`src/rtl/wb_uart_tx_device.sv`:
```
// Pipelined Wishbone write-only device: buffers data words in a small FIFO and
// serialises each one as an 8N1-style UART frame (start, LSB-first data, stop).
module wb_uart_tx_device #(
    parameter int DAT_WIDTH    = 8,
    parameter int FIFO_DEPTH   = 4,
    parameter int CLKS_PER_BIT = 868
) (
    input  logic                 clk_i,
    input  logic                 rst_i,
    input  logic                 cyc_i,
    input  logic                 stb_i,
    input  logic                 we_i,
    input  logic [DAT_WIDTH-1:0] dat_i,
    output logic                 ack_o,
    output logic                 err_o,
    output logic                 rty_o,
    output logic                 stall_o,
    output logic                 tx_o,
    output logic                 busy_o
);

    localparam int PTR_W = $clog2(FIFO_DEPTH);
    localparam int CNT_W = $clog2(FIFO_DEPTH + 1);
    localparam int TMR_W = $clog2(CLKS_PER_BIT);
    localparam int IDX_W = $clog2(DAT_WIDTH + 1);
    localparam logic [TMR_W-1:0] TMR_RELOAD = TMR_W'(CLKS_PER_BIT - 1);
    localparam logic [IDX_W-1:0] LAST_BIT   = IDX_W'(DAT_WIDTH - 1);

    typedef enum logic [1:0] {
        S_IDLE,
        S_START,
        S_DATA,
        S_STOP
    } stateType;

    stateType             r_state;
    logic [TMR_W-1:0]     r_timer;
    logic [IDX_W-1:0]     r_bitIdx;
    logic [DAT_WIDTH-1:0] r_shiftReg;
    logic                 r_tx;
    logic                 r_busy;
    logic                 r_ack;
    logic                 r_err;

    logic [DAT_WIDTH-1:0] r_mem [FIFO_DEPTH];
    logic [PTR_W-1:0]     r_wrPtr;
    logic [PTR_W-1:0]     r_rdPtr;
    logic [CNT_W-1:0]     r_count;

    logic w_full;
    logic w_acc;
    logic w_push;
    logic w_pop;

    // Stall looks only at the registered count, so a pop in the same cycle
    // does not free a slot until the following cycle.
    assign w_full  = (r_count == CNT_W'(FIFO_DEPTH));
    assign w_acc   = cyc_i & stb_i & ~w_full;
    assign w_push  = w_acc & we_i;
    assign w_pop   = (r_state == S_IDLE) & (r_count != '0);

    assign stall_o = w_full;
    assign ack_o   = r_ack & cyc_i;
    assign err_o   = r_err & cyc_i;
    assign rty_o   = 1'b0;
    assign tx_o    = r_tx;
    assign busy_o  = r_busy;

    always_ff @(posedge clk_i) begin
        if (w_push) begin
            r_mem[r_wrPtr] <= dat_i;
        end
    end

    always_ff @(posedge clk_i) begin
        if (!rst_i) begin
            r_wrPtr <= '0;
            r_rdPtr <= '0;
            r_count <= '0;
            r_ack   <= 1'b0;
            r_err   <= 1'b0;
        end else begin
            r_ack <= w_acc & we_i;
            r_err <= w_acc & ~we_i;
            if (w_push) begin
                r_wrPtr <= r_wrPtr + PTR_W'(1);
            end
            if (w_pop) begin
                r_rdPtr <= r_rdPtr + PTR_W'(1);
            end
            if (w_push && !w_pop) begin
                r_count <= r_count + CNT_W'(1);
            end else if (!w_push && w_pop) begin
                r_count <= r_count - CNT_W'(1);
            end
        end
    end

    // tx_o is registered from the current state, so the line lags the FSM by
    // one cycle uniformly and every bit still lasts CLKS_PER_BIT cycles.
    always_ff @(posedge clk_i) begin
        if (!rst_i) begin
            r_state    <= S_IDLE;
            r_timer    <= '0;
            r_bitIdx   <= '0;
            r_shiftReg <= '0;
            r_tx       <= 1'b1;
            r_busy     <= 1'b0;
        end else begin
            r_busy <= (r_state != S_IDLE) | (r_count != '0);
            unique case (r_state)
                S_START: r_tx <= 1'b0;
                S_DATA:  r_tx <= r_shiftReg[0];
                default: r_tx <= 1'b1;
            endcase

            unique case (r_state)
                S_IDLE: begin
                    if (w_pop) begin
                        r_shiftReg <= r_mem[r_rdPtr];
                        r_timer    <= TMR_RELOAD;
                        r_state    <= S_START;
                    end
                end
                S_START: begin
                    if (r_timer == '0) begin
                        r_timer  <= TMR_RELOAD;
                        r_bitIdx <= '0;
                        r_state  <= S_DATA;
                    end else begin
                        r_timer <= r_timer - TMR_W'(1);
                    end
                end
                S_DATA: begin
                    if (r_timer == '0) begin
                        r_timer    <= TMR_RELOAD;
                        r_shiftReg <= r_shiftReg >> 1;
                        if (r_bitIdx == LAST_BIT) begin
                            r_state <= S_STOP;
                        end else begin
                            r_bitIdx <= r_bitIdx + IDX_W'(1);
                        end
                    end else begin
                        r_timer <= r_timer - TMR_W'(1);
                    end
                end
                S_STOP: begin
                    if (r_timer == '0) begin
                        r_state <= S_IDLE;
                    end else begin
                        r_timer <= r_timer - TMR_W'(1);
                    end
                end
                default: r_state <= S_IDLE;
            endcase
        end
    end

endmodule

```
`config.mk`:
```
export PLATFORM = asap7
export DESIGN_NAME = wb_uart_tx_device
export DESIGN_NICKNAME = d
export VERILOG_FILES = /design/src/rtl/wb_uart_tx_device.sv
export SDC_FILE = /design/constraint.sdc
export NUM_CORES = 1
export LEC_CHECK = 0
export ABC_AREA = 0
export BUFFER_PORTS_ARGS = -buffer_cell BUFx2_ASAP7_75t_R
export CAP_MARGIN = 20
export CORE_MARGIN = 2.5
export CORE_UTILIZATION = 35
export CORNER = TC
export CTS_CLUSTER_SIZE = 14
export DETAILED_ROUTE_END_ITERATION = 10
export SETUP_SLACK_MARGIN = 40.0
export SYNTH_ARGS = -nofsm -noshare
export SYNTH_HDL_FRONTEND = slang
export SYNTH_SLANG_ARGS = --single-unit
```
`constraint.sdc`:
```
# times in ps, capacitances in fF
create_clock -name clk_i -period 330 [get_ports clk_i]
set_clock_uncertainty 15 [all_clocks]
set_input_delay 16.5 -clock clk_i [delete_from_list [all_inputs] [get_ports clk_i]]
set_output_delay 16.5 -clock clk_i [all_outputs]
set_load 3 [all_outputs]
```
==> results of run 1 <==
repair_timing:
| item | in CTS | in global routing |
|---|---|---|
| hold buffers | 26 | 5 |
| setup endpoints to repair | 0 | 10 |
| resized for setup | 0 | 3 |
| hold endpoints to repair | 36 | 5 |
worst paths after layout:
path,start,end,cells past startpoint
setup / recovery,r_timer[1],r_timer[2],5
hold / removal,we_i,r_err,5
setup reg to reg,r_timer[1],r_timer[2],5
hold reg to reg,r_mem[2][7],r_mem[2][7],2
routing by layer:
layer,global-route usage [%],share of wire [%],vias to the layer above
M3,7.88,46,158
M4,1.03,5.8,28
M2,10.1,44,2062
M5,1.93,4.0,0
M1,-,-,1585
M6,0,0,0
M7,0,0,-
cells in the final DEF, fill, tap and decap left out, drive strengths merged:
cell,n
TIELO,1
OR4,9
OAI22,1
BUF,70
AO31,9
NOR3,2
NAND2,27
AND2,21
AND3,14
AND5,6
INV,67
OAI21,8
AOI21,6
AO221,3
OR3,21
AOI211,4
XOR2,1
NOR2,11
OA211,30
DFFHQN,69
NAND3,1
AO211,2
OA21,21
AND4,29
AO32,3
OR2,5
AO21,32
XNOR2,1
area by class of cell:
class,instances,area (µm²),area share (%)
Inverter,64,2.81,4.55
Timing Repair Buffer,58,4.37,7.08
Sequential cell,69,20.1,32.6
Tap cell,90,2.62,4.25
Clock buffer,12,2.00,3.23
Multi-Input combinational cell,267,29.6,47.8
Clock inverter,3,0.248,0.401
Tie cell,1,0.0437,0.0708
worst max-delay path, cell delays in order, from the launching register on:
cell and delay, ps:
DFFHQNx1 74, AND5x2 66, BUFx3 36, AND5x2 39, NOR3x1 19, OA21x2 27
state kept, by name (all words and copies together), names as in the netlist, named ones only:
name / flops
r_state: 2
r_ack: 1
r_wrPtr: 2
tx_o: 1
r_bitIdx: 4
busy_o: 1
r_mem: 32
r_count: 3
r_err: 1
r_timer: 10
r_shiftReg: 8
r_rdPtr: 2
power by group:
group          leakage [nW]  internal (mW)  switching (mW)  total (mW)
clock network          3.10          0.126          0.0952       0.221
registers              15.5          0.341          0.0544       0.395
logic                  35.8          0.208           0.239       0.448
total                  54.3          0.675           0.389        1.06
logic make-up after synthesis:
family / after synthesis / synth area share, %
simple gates: 146 / 26.4
compound gates: 119 / 25.9
buf+inv: 99 / 10.8
flops: 69 / 36.1
xor+xnor: 2 / 0.602
other cells: 1 / 0.0786
per-stage QoR:
step                util, %  setup slack [ps]  total power [mW]
floorplan                 -              76.2             0.828
global placement       37.6              46.3             0.843
detailed placement     37.6              41.0             0.846
CTS                    40.3              41.7              1.07
global route           40.6              40.3              1.10
finish                 40.6              48.9              1.06
==> flow_summary.yaml, run 1 <==
placement:
  place_inst: 518
  hpwl_um: 707
  postPlaceCellArea_um2: 57.2
  portBuffers: 17
  gp_congestion: 0.537
finish:
  area_growth_syn_to_layout_pct: 11.0
  layoutNonFillerInstCount: 564
  layout.nets: 483
  drive_gt1_share_pct: 39.7
  diodes: 0
  stdcell_area_um2: 61.8
  fillCellCount: 748
clock_network:
  cts.sinks: 69
  cts_tree: "done"
  clock-root-buffer: "BUFx4"
  cts.path.max_buffers: 2
  post-cts-setup-buffers: 0
  h-tree-depth: 3
  clk_pin_slew_ps: 23
  cts-buffers-inserted: 9
  clkLatencyLatePin_ps: 63
timing:
  max_freq_ghz: 3.56
  period_share_pct: 85.2
  min_period_ps: 281
  relSlewSlack_pct: 57.5
  hold_viol_final: 0
  slew_viol_final: 0
  tns_ps: 0
  timing.hold.ws_ps: 4.22
  final-setup-viol-count: 0
  tightest_slew_ps: 136
  rsz0062_at_grt: "no"
floorplanning:
  dieHeight_um: 17.6
  dieArea_um2: 310
  start_util_pct: 36.6
  die_width_um: 17.6
  rows: 45
  ios: 19
  core_area_um2: 152
routing:
  m2_length_um: 483
  first_pass_iters: 3
  ant_nets: 0
  vias_per_cell: 6.80
  wl_per_cell_um: 1.93
  dr_wl_m4_um: 63
  wirelength_um: 1090
  drt-initial-drc-count: 96
  wl_m3_um: 497
  remaining_drc_errors: 0
  vias: 3833
power:
  p_leak_nw: 54.3
  p_per_area_nw_per_um2: 17200
  ir_drop_uv: 3890
yosys:
  ys_top_cells_by_count: "DFFHQNx1, INVx1, OA211x2"
  synth_area_um2: 55.7
  ys_types: 38
  yosys_register_bits: 69
  synth.most_common_cell: "DFFHQNx1"
  synthFlopType: "DFFHQNx1"
  synthTopCellsByArea: "DFFHQNx1, OA211x2, AND4x1"
  synth_top_area_share_pct: 36.1
  yosysWarnings: 1
  netlist_instances: 436
  synth_top_area_cell: "DFFHQNx1"
  synthArstFlopShare_pct: 0
  synth_nets: 449
  synth_seq_area_share_pct: 36.1
  syn_area_per_cell_um2: 0.128
critical_path:
  crit_path_end_kind: "flop"
  critPathArrivalTime_ps: 326
  critical_path.max_fanout: 11
  crit_required_ps: 375
  critPathKind: "reg2reg"
  r2r_slack_ps: 49
  critPathLaunchType: "flop"
worst_hold_path:
  hold_class: "in2reg"
grt:
  grt_overflow: 0
  grt_pass1_wl_um: 1720
  grt_pass1_vias: 3612
  globalRouteTotalUtil_pct: 4.29
  grt_max_degree: 35
job:
  max-cap-violations: 0
run_status:
  status: "finished, final reports clean"
Power figures use the tool's default switching activity.
==> run 2, diff against run 1 <==
--- a/config.mk
+++ b/config.mk
@@ -13,6 +13,7 @@
 export CORNER = TC
 export CTS_CLUSTER_SIZE = 14
 export DETAILED_ROUTE_END_ITERATION = 10
+export HOLD_SLACK_MARGIN = 10.0
 export SETUP_SLACK_MARGIN = 40.0
 export SYNTH_ARGS = -nofsm -noshare
 export SYNTH_HDL_FRONTEND = slang
==> run 2 against run 1 <==
  * Non-clock buffer count increased by 4
  * Sequential power about the same
  * Clock power about the same
  * Core utilization increased by 0.19 points
  * Worst hold slack improved by 15 ps
  * Sequential cell count unchanged
  * Critical endpoint unchanged
==> flow_summary.yaml, run 2 (synthesis results as in run 1) <==
grt:
  globalRouteTotalUtil_pct: 4.25
  grt_max_degree: 35
  top_usage_layer: "M2"
  use_m4_pct: 1.03
  grt_pass1_vias: 3629
  grt.m2_usage_pct: 9.98
  grt_pass1_wl_um: 1720
  grt_overflow: 0
  globalRoutem3Util_pct: 7.87
timing:
  max_freq_ghz: 3.55
  setup_ws_ps: 48.3
  final-setup-viol-count: 0
  timing.hold.ws_ps: 19.1
  hold_viol_final: 0
  slew_viol_final: 0
  relSlewSlack_pct: 57.0
  period_share_pct: 85.4
  min_period_ps: 282
  rsz0062_at_grt: "no"
  tns_ps: 0
  tightest_slew_ps: 138
finish:
  diodes: 0
  drive_gt1_share_pct: 40.2
  layout.nets: 487
  largest_register_ffs: 32
  fin_util_pct: 40.8
  area_growth_syn_to_layout_pct: 11.5
  reg_top3: "r_mem x32, r_timer x10, r_shiftReg x8"
  regMostFlops: "r_mem"
  layout_common_cells: "DFFHQNx1, INVx1, BUFx2"
  layoutNonFillerInstCount: 568
  final_common_cell: "DFFHQNx1"
routing:
  first_pass_iters: 4
  vias: 3877
  ant_nets: 0
  remaining_drc_errors: 0
  vias_per_cell: 6.83
  wirelength_um: 1070
  wl_per_cell_um: 1.89
  drt-initial-drc-count: 102
clock_network:
  cts.path.max_buffers: 2
  h-tree-depth: 3
  clock-root-buffer: "BUFx4"
  clkLatencyLatePin_ps: 64
  clk_pin_slew_ps: 23
  cts_tree: "done"
  cts-buffers-inserted: 9
  cts.sinks: 69
power:
  p_comb_share_pct: 42.1
  p_sw_share_pct: 36.6
  ir_drop_uv: 3890
  p_switching_uw: 390
  p_leak_nw: 54.7
  p_per_area_nw_per_um2: 17200
  p_clk_share_pct: 20.8
  cellInternalPower_uw: 676
  seqPwrFrac_pct: 37.1
worst_hold_path:
  holdPathEnd: "r_bitIdx[0]"
  worstHoldStart: "rst_i"
  hold_class: "in2reg"
  hold_depth: 4
critical_path:
  r2r_slack_ps: 48
  crit_family: "simple AND/OR/NAND/NOR gates"
  slowest_stage: "DFFHQNx1"
  critPathArrivalTime_ps: 327
  critPathLaunchType: "flop"
  cp_common_cell: "AND5x2"
  cp_cell_sequence: "AND5x2 > BUFx3 > AND5x2 > NOR3x1 > OA21x2"
  crit_required_ps: 375
  rr_worst_depth: 5
  startpoint: "r_timer[1]"
  crit_path_end_kind: "flop"
  critPathKind: "reg2reg"
  r2r-end: "r_timer[2]"
  critPathBufInv: 1
  max_stage_delay_ps: 74
  reg2reg_from: "r_timer[1]"
  critical_path.max_fanout: 11
run_status:
  status: "finished, final reports clean"
placement:
  gp_congestion: 0.537
  place_ws_ps: 41.0
  place_inst: 518
  portBuffers: 17
  hpwl_um: 707
floorplanning:
  dieHeight_um: 17.6
  die_width_um: 17.6
  start_util_pct: 36.6
  rows: 45
  dieArea_um2: 310
  core_area_um2: 152
  ios: 19
job:
  max-cap-violations: 0
-- run 2: cell count changes in the layout (fill, tap and decap cells not counted), sizes merged --
cell	before	now
BUF	70	74
-- run 2: per-layer routing --
metal | wire [µm] | vias to the layer above
M1 | - | 1593
M2 | 482 | 2115
M3 | 494 | 146
M4 | 60 | 23
M5 | 36 | 0
M6 | 0 | 0
M7 | 0 | -
-- run 2: per-stage QoR --
stage	area, µm²	total power, mW
after floorplan	55.7	0.828
after global placement	57.2	0.843
after detailed placement	57.2	0.846
after CTS	61.9	1.07
after global routing	62.1	1.10
final	62.1	1.07
-- run 2: repair_timing --
action / 4_1_cts / 5_1_grt
endpoints found under the hold margin: 52 / 1
endpoints found under the setup margin: 0 / 11
hold buffers: 34 / 1
setup buffers: 0 / 0
resized for setup: 0 / 3
-- run 2: tightest hold or removal path, cell delays in order --
cell	delay [ps]
BUFx2	15
BUFx2	18
BUFx3	34
AND4x1	26
-- run 2: worst max-delay path by stage --
stage                          to  slack [ps]  cells after the start
finish                 r_timer[2]          48                      5
detailed placement  r_shiftReg[2]          41                      4
CTS                 r_shiftReg[2]          42                      4
global route           r_timer[2]          40                      5
global placement    r_shiftReg[2]          46                      4
floorplan           r_shiftReg[0]          76                      5
-- run 2: power groups by stage --
stage / clock network, mW / registers [mW] / logic, mW
after global placement: 0 / 0.405 / 0.438
after floorplan: 0 / 0.387 / 0.441
after detailed placement: 0 / 0.406 / 0.440
after CTS: 0.224 / 0.395 / 0.448
after global routing: 0.233 / 0.400 / 0.471
final: 0.221 / 0.395 / 0.449
-- run 2: layout make-up --
cell class,instances,area [µm²]
clock buffers,12,2.00
clock inverters,3,0.248
fillers,749,90.1
inverters,64,2.81
multi-input cells,267,29.6
flip-flops and latches,69,20.1
well taps,90,2.62
tie cells,1,0.0437
repair buffers,62,4.67
==> run 3, diff against run 2 <==
--- a/config.mk
+++ b/config.mk
@@ -14,6 +14,7 @@
 export CTS_CLUSTER_SIZE = 14
 export DETAILED_ROUTE_END_ITERATION = 10
 export HOLD_SLACK_MARGIN = 10.0
+export RECOVER_POWER = 25
 export SETUP_SLACK_MARGIN = 40.0
 export SYNTH_ARGS = -nofsm -noshare
 export SYNTH_HDL_FRONTEND = slang
==> run 3 against run 2 <==
  * Setup slack worse by 3.8 ps
  * Register-to-register slack worse by 4 ps
  * Non-clock buffer count unchanged
  * Global-route usage unchanged
  * Design area about the same
  * Clock power about the same
  * Sequential share of layout area about the same
  * Combinational power about the same
  * Worst hold slack about the same
  * Die area unchanged
  * Via count down 0.10%
  * Wire length about the same
  * Critical endpoint is now r_count[2]
==> flow_summary.yaml, run 3 (synthesis results as in run 1) <==
floorplanning:
  dieArea_um2: 310
  rows: 45
  core_area_um2: 152
  start_util_pct: 36.6
  dieHeight_um: 17.6
  die_width_um: 17.6
  ios: 19
finish:
  final_common_cell: "DFFHQNx1"
  diodes: 0
  layoutNonFillerInstCount: 568
  layout.nets: 487
  regMostFlops: "r_mem"
  reg_top3: "r_mem x32, r_timer x10, r_shiftReg x8"
  largest_register_ffs: 32
  drive_gt1_share_pct: 40.0
  area_growth_syn_to_layout_pct: 11.5
  layout_common_cells: "DFFHQNx1, INVx1, BUFx2"
critical_path:
  cp_cell_sequence: "AND2x4 > OR4x2 > NAND2x1 > AND4x1 > BUFx2"
  critPathKind: "reg2reg"
  critical_path.max_fanout: 11
  rr_worst_depth: 5
  reg2reg_from: "r_state[0]"
  r2r-end: "r_count[2]"
  critPathBufInv: 1
  r2r_slack_ps: 44
  max_stage_delay_ps: 92
  crit_family: "simple AND/OR/NAND/NOR gates"
  critPathArrivalTime_ps: 323
  critPathLaunchType: "flop"
  crit_path_end_kind: "flop"
  crit_required_ps: 368
  slowest_stage: "DFFHQNx1"
power:
  p_switching_uw: 390
  p_comb_share_pct: 42.2
  p_clk_share_pct: 20.8
  cellInternalPower_uw: 675
  seqPwrFrac_pct: 37.1
  ir_drop_uv: 3890
  p_leak_nw: 54.6
  p_per_area_nw_per_um2: 17200
  p_sw_share_pct: 36.6
routing:
  wl_m3_um: 494
  remaining_drc_errors: 0
  dr_wl_m4_um: 60
  wirelength_um: 1070
  vias: 3873
  first_pass_iters: 3
  ant_nets: 0
  vias_per_cell: 6.82
  m2_length_um: 482
  drt-initial-drc-count: 102
  wl_per_cell_um: 1.89
clock_network:
  post-cts-setup-buffers: 0
  cts_tree: "done"
  clk_pin_slew_ps: 24
  cts-buffers-inserted: 9
  clock-root-buffer: "BUFx4"
  cts.sinks: 69
  clkLatencyLatePin_ps: 64
  h-tree-depth: 3
  cts.path.max_buffers: 2
grt:
  grt_max_degree: 35
  globalRouteTotalUtil_pct: 4.25
  grt_overflow: 0
  grt_pass1_vias: 3629
  grt_pass1_wl_um: 1720
timing:
  slew_viol_final: 0
  period_share_pct: 86.5
  rsz0062_at_grt: "no"
  min_period_ps: 286
  max_freq_ghz: 3.50
  tns_ps: 0
  relSlewSlack_pct: 57.1
  final-setup-viol-count: 0
  tightest_slew_ps: 137
  hold_viol_final: 0
  timing.hold.ws_ps: 19.1
run_status:
  status: "finished, final reports clean"
placement:
  place_inst: 518
  portBuffers: 17
  hpwl_um: 707
  gp_congestion: 0.537
worst_hold_path:
  holdPathEnd: "r_bitIdx[0]"
  hold_depth: 4
  hold_class: "in2reg"
  worstHoldStart: "rst_i"
job:
  max-cap-violations: 0
[run 3: final cells by class]
class | instances | area, µm²
clock inverter | 3 | 0.248
multi-input combinational | 267 | 29.6
tap | 90 | 2.62
inverter | 64 | 2.81
sequential | 69 | 20.1
tie | 1 | 0.0437
clock buffer | 12 | 2.00
fill | 749 | 90.1
timing repair buffer | 62 | 4.65
[run 3: power by group through the flow]
stage	Clock, mW	Sequential, mW	Combinational, mW
final	0.221	0.395	0.449
after global routing	0.233	0.399	0.471
after CTS	0.224	0.395	0.448
after detailed placement	0	0.406	0.440
after global placement	0	0.405	0.438
after floorplan	0	0.387	0.441
[run 3: tightest hold or removal path, stage by stage]
cell	delay [ps]
BUFx2	15
BUFx2	18
BUFx3	34
AND4x1	26
[run 3: timing repair]
| action | CTS | global route |
|---|---|---|
| hold buffers | 34 | 1 |
| setup endpoints to repair | 0 | 11 |
| gates resized for setup | 0 | 3 |
| endpoints found under the hold margin | 52 | 1 |
[run 3: how the worst max path moves through the flow]
stage                    start            end  slack [ps]  depth (start not counted)
floorplan           r_timer[1]  r_shiftReg[0]          76                          5
global placement    r_state[1]  r_shiftReg[2]          46                          4
detailed placement  r_state[1]  r_shiftReg[2]          41                          4
CTS                 r_state[1]  r_shiftReg[2]          42                          4
global route        r_state[0]     r_count[2]          37                          5
finish              r_state[0]     r_count[2]          44                          5
[run 3: stage by stage]
stage               worst slack, ps  power (mW)  area [µm²]  util, %
finish                         44.4        1.07        62.1     40.8
global route                   37.0        1.10        62.1     40.8
CTS                            41.7        1.07        61.9     40.7
detailed placement             41.0       0.846        57.2     37.6
global placement               46.3       0.843        57.2     37.6
floorplan                      76.2       0.828        55.7        -
[run 3: routing by layer]
| layer | global-route usage [%] | up-vias | share of wire, % |
|---|---|---|---|
| M7 | 0 | - | 0 |
| M2 | 9.98 | 2109 | 45 |
| M3 | 7.87 | 148 | 46 |
| M6 | 0 | 0 | 0 |
| M4 | 1.03 | 23 | 5.6 |
| M5 | 1.81 | 0 | 3.4 |
| M1 | - | 1593 | - |
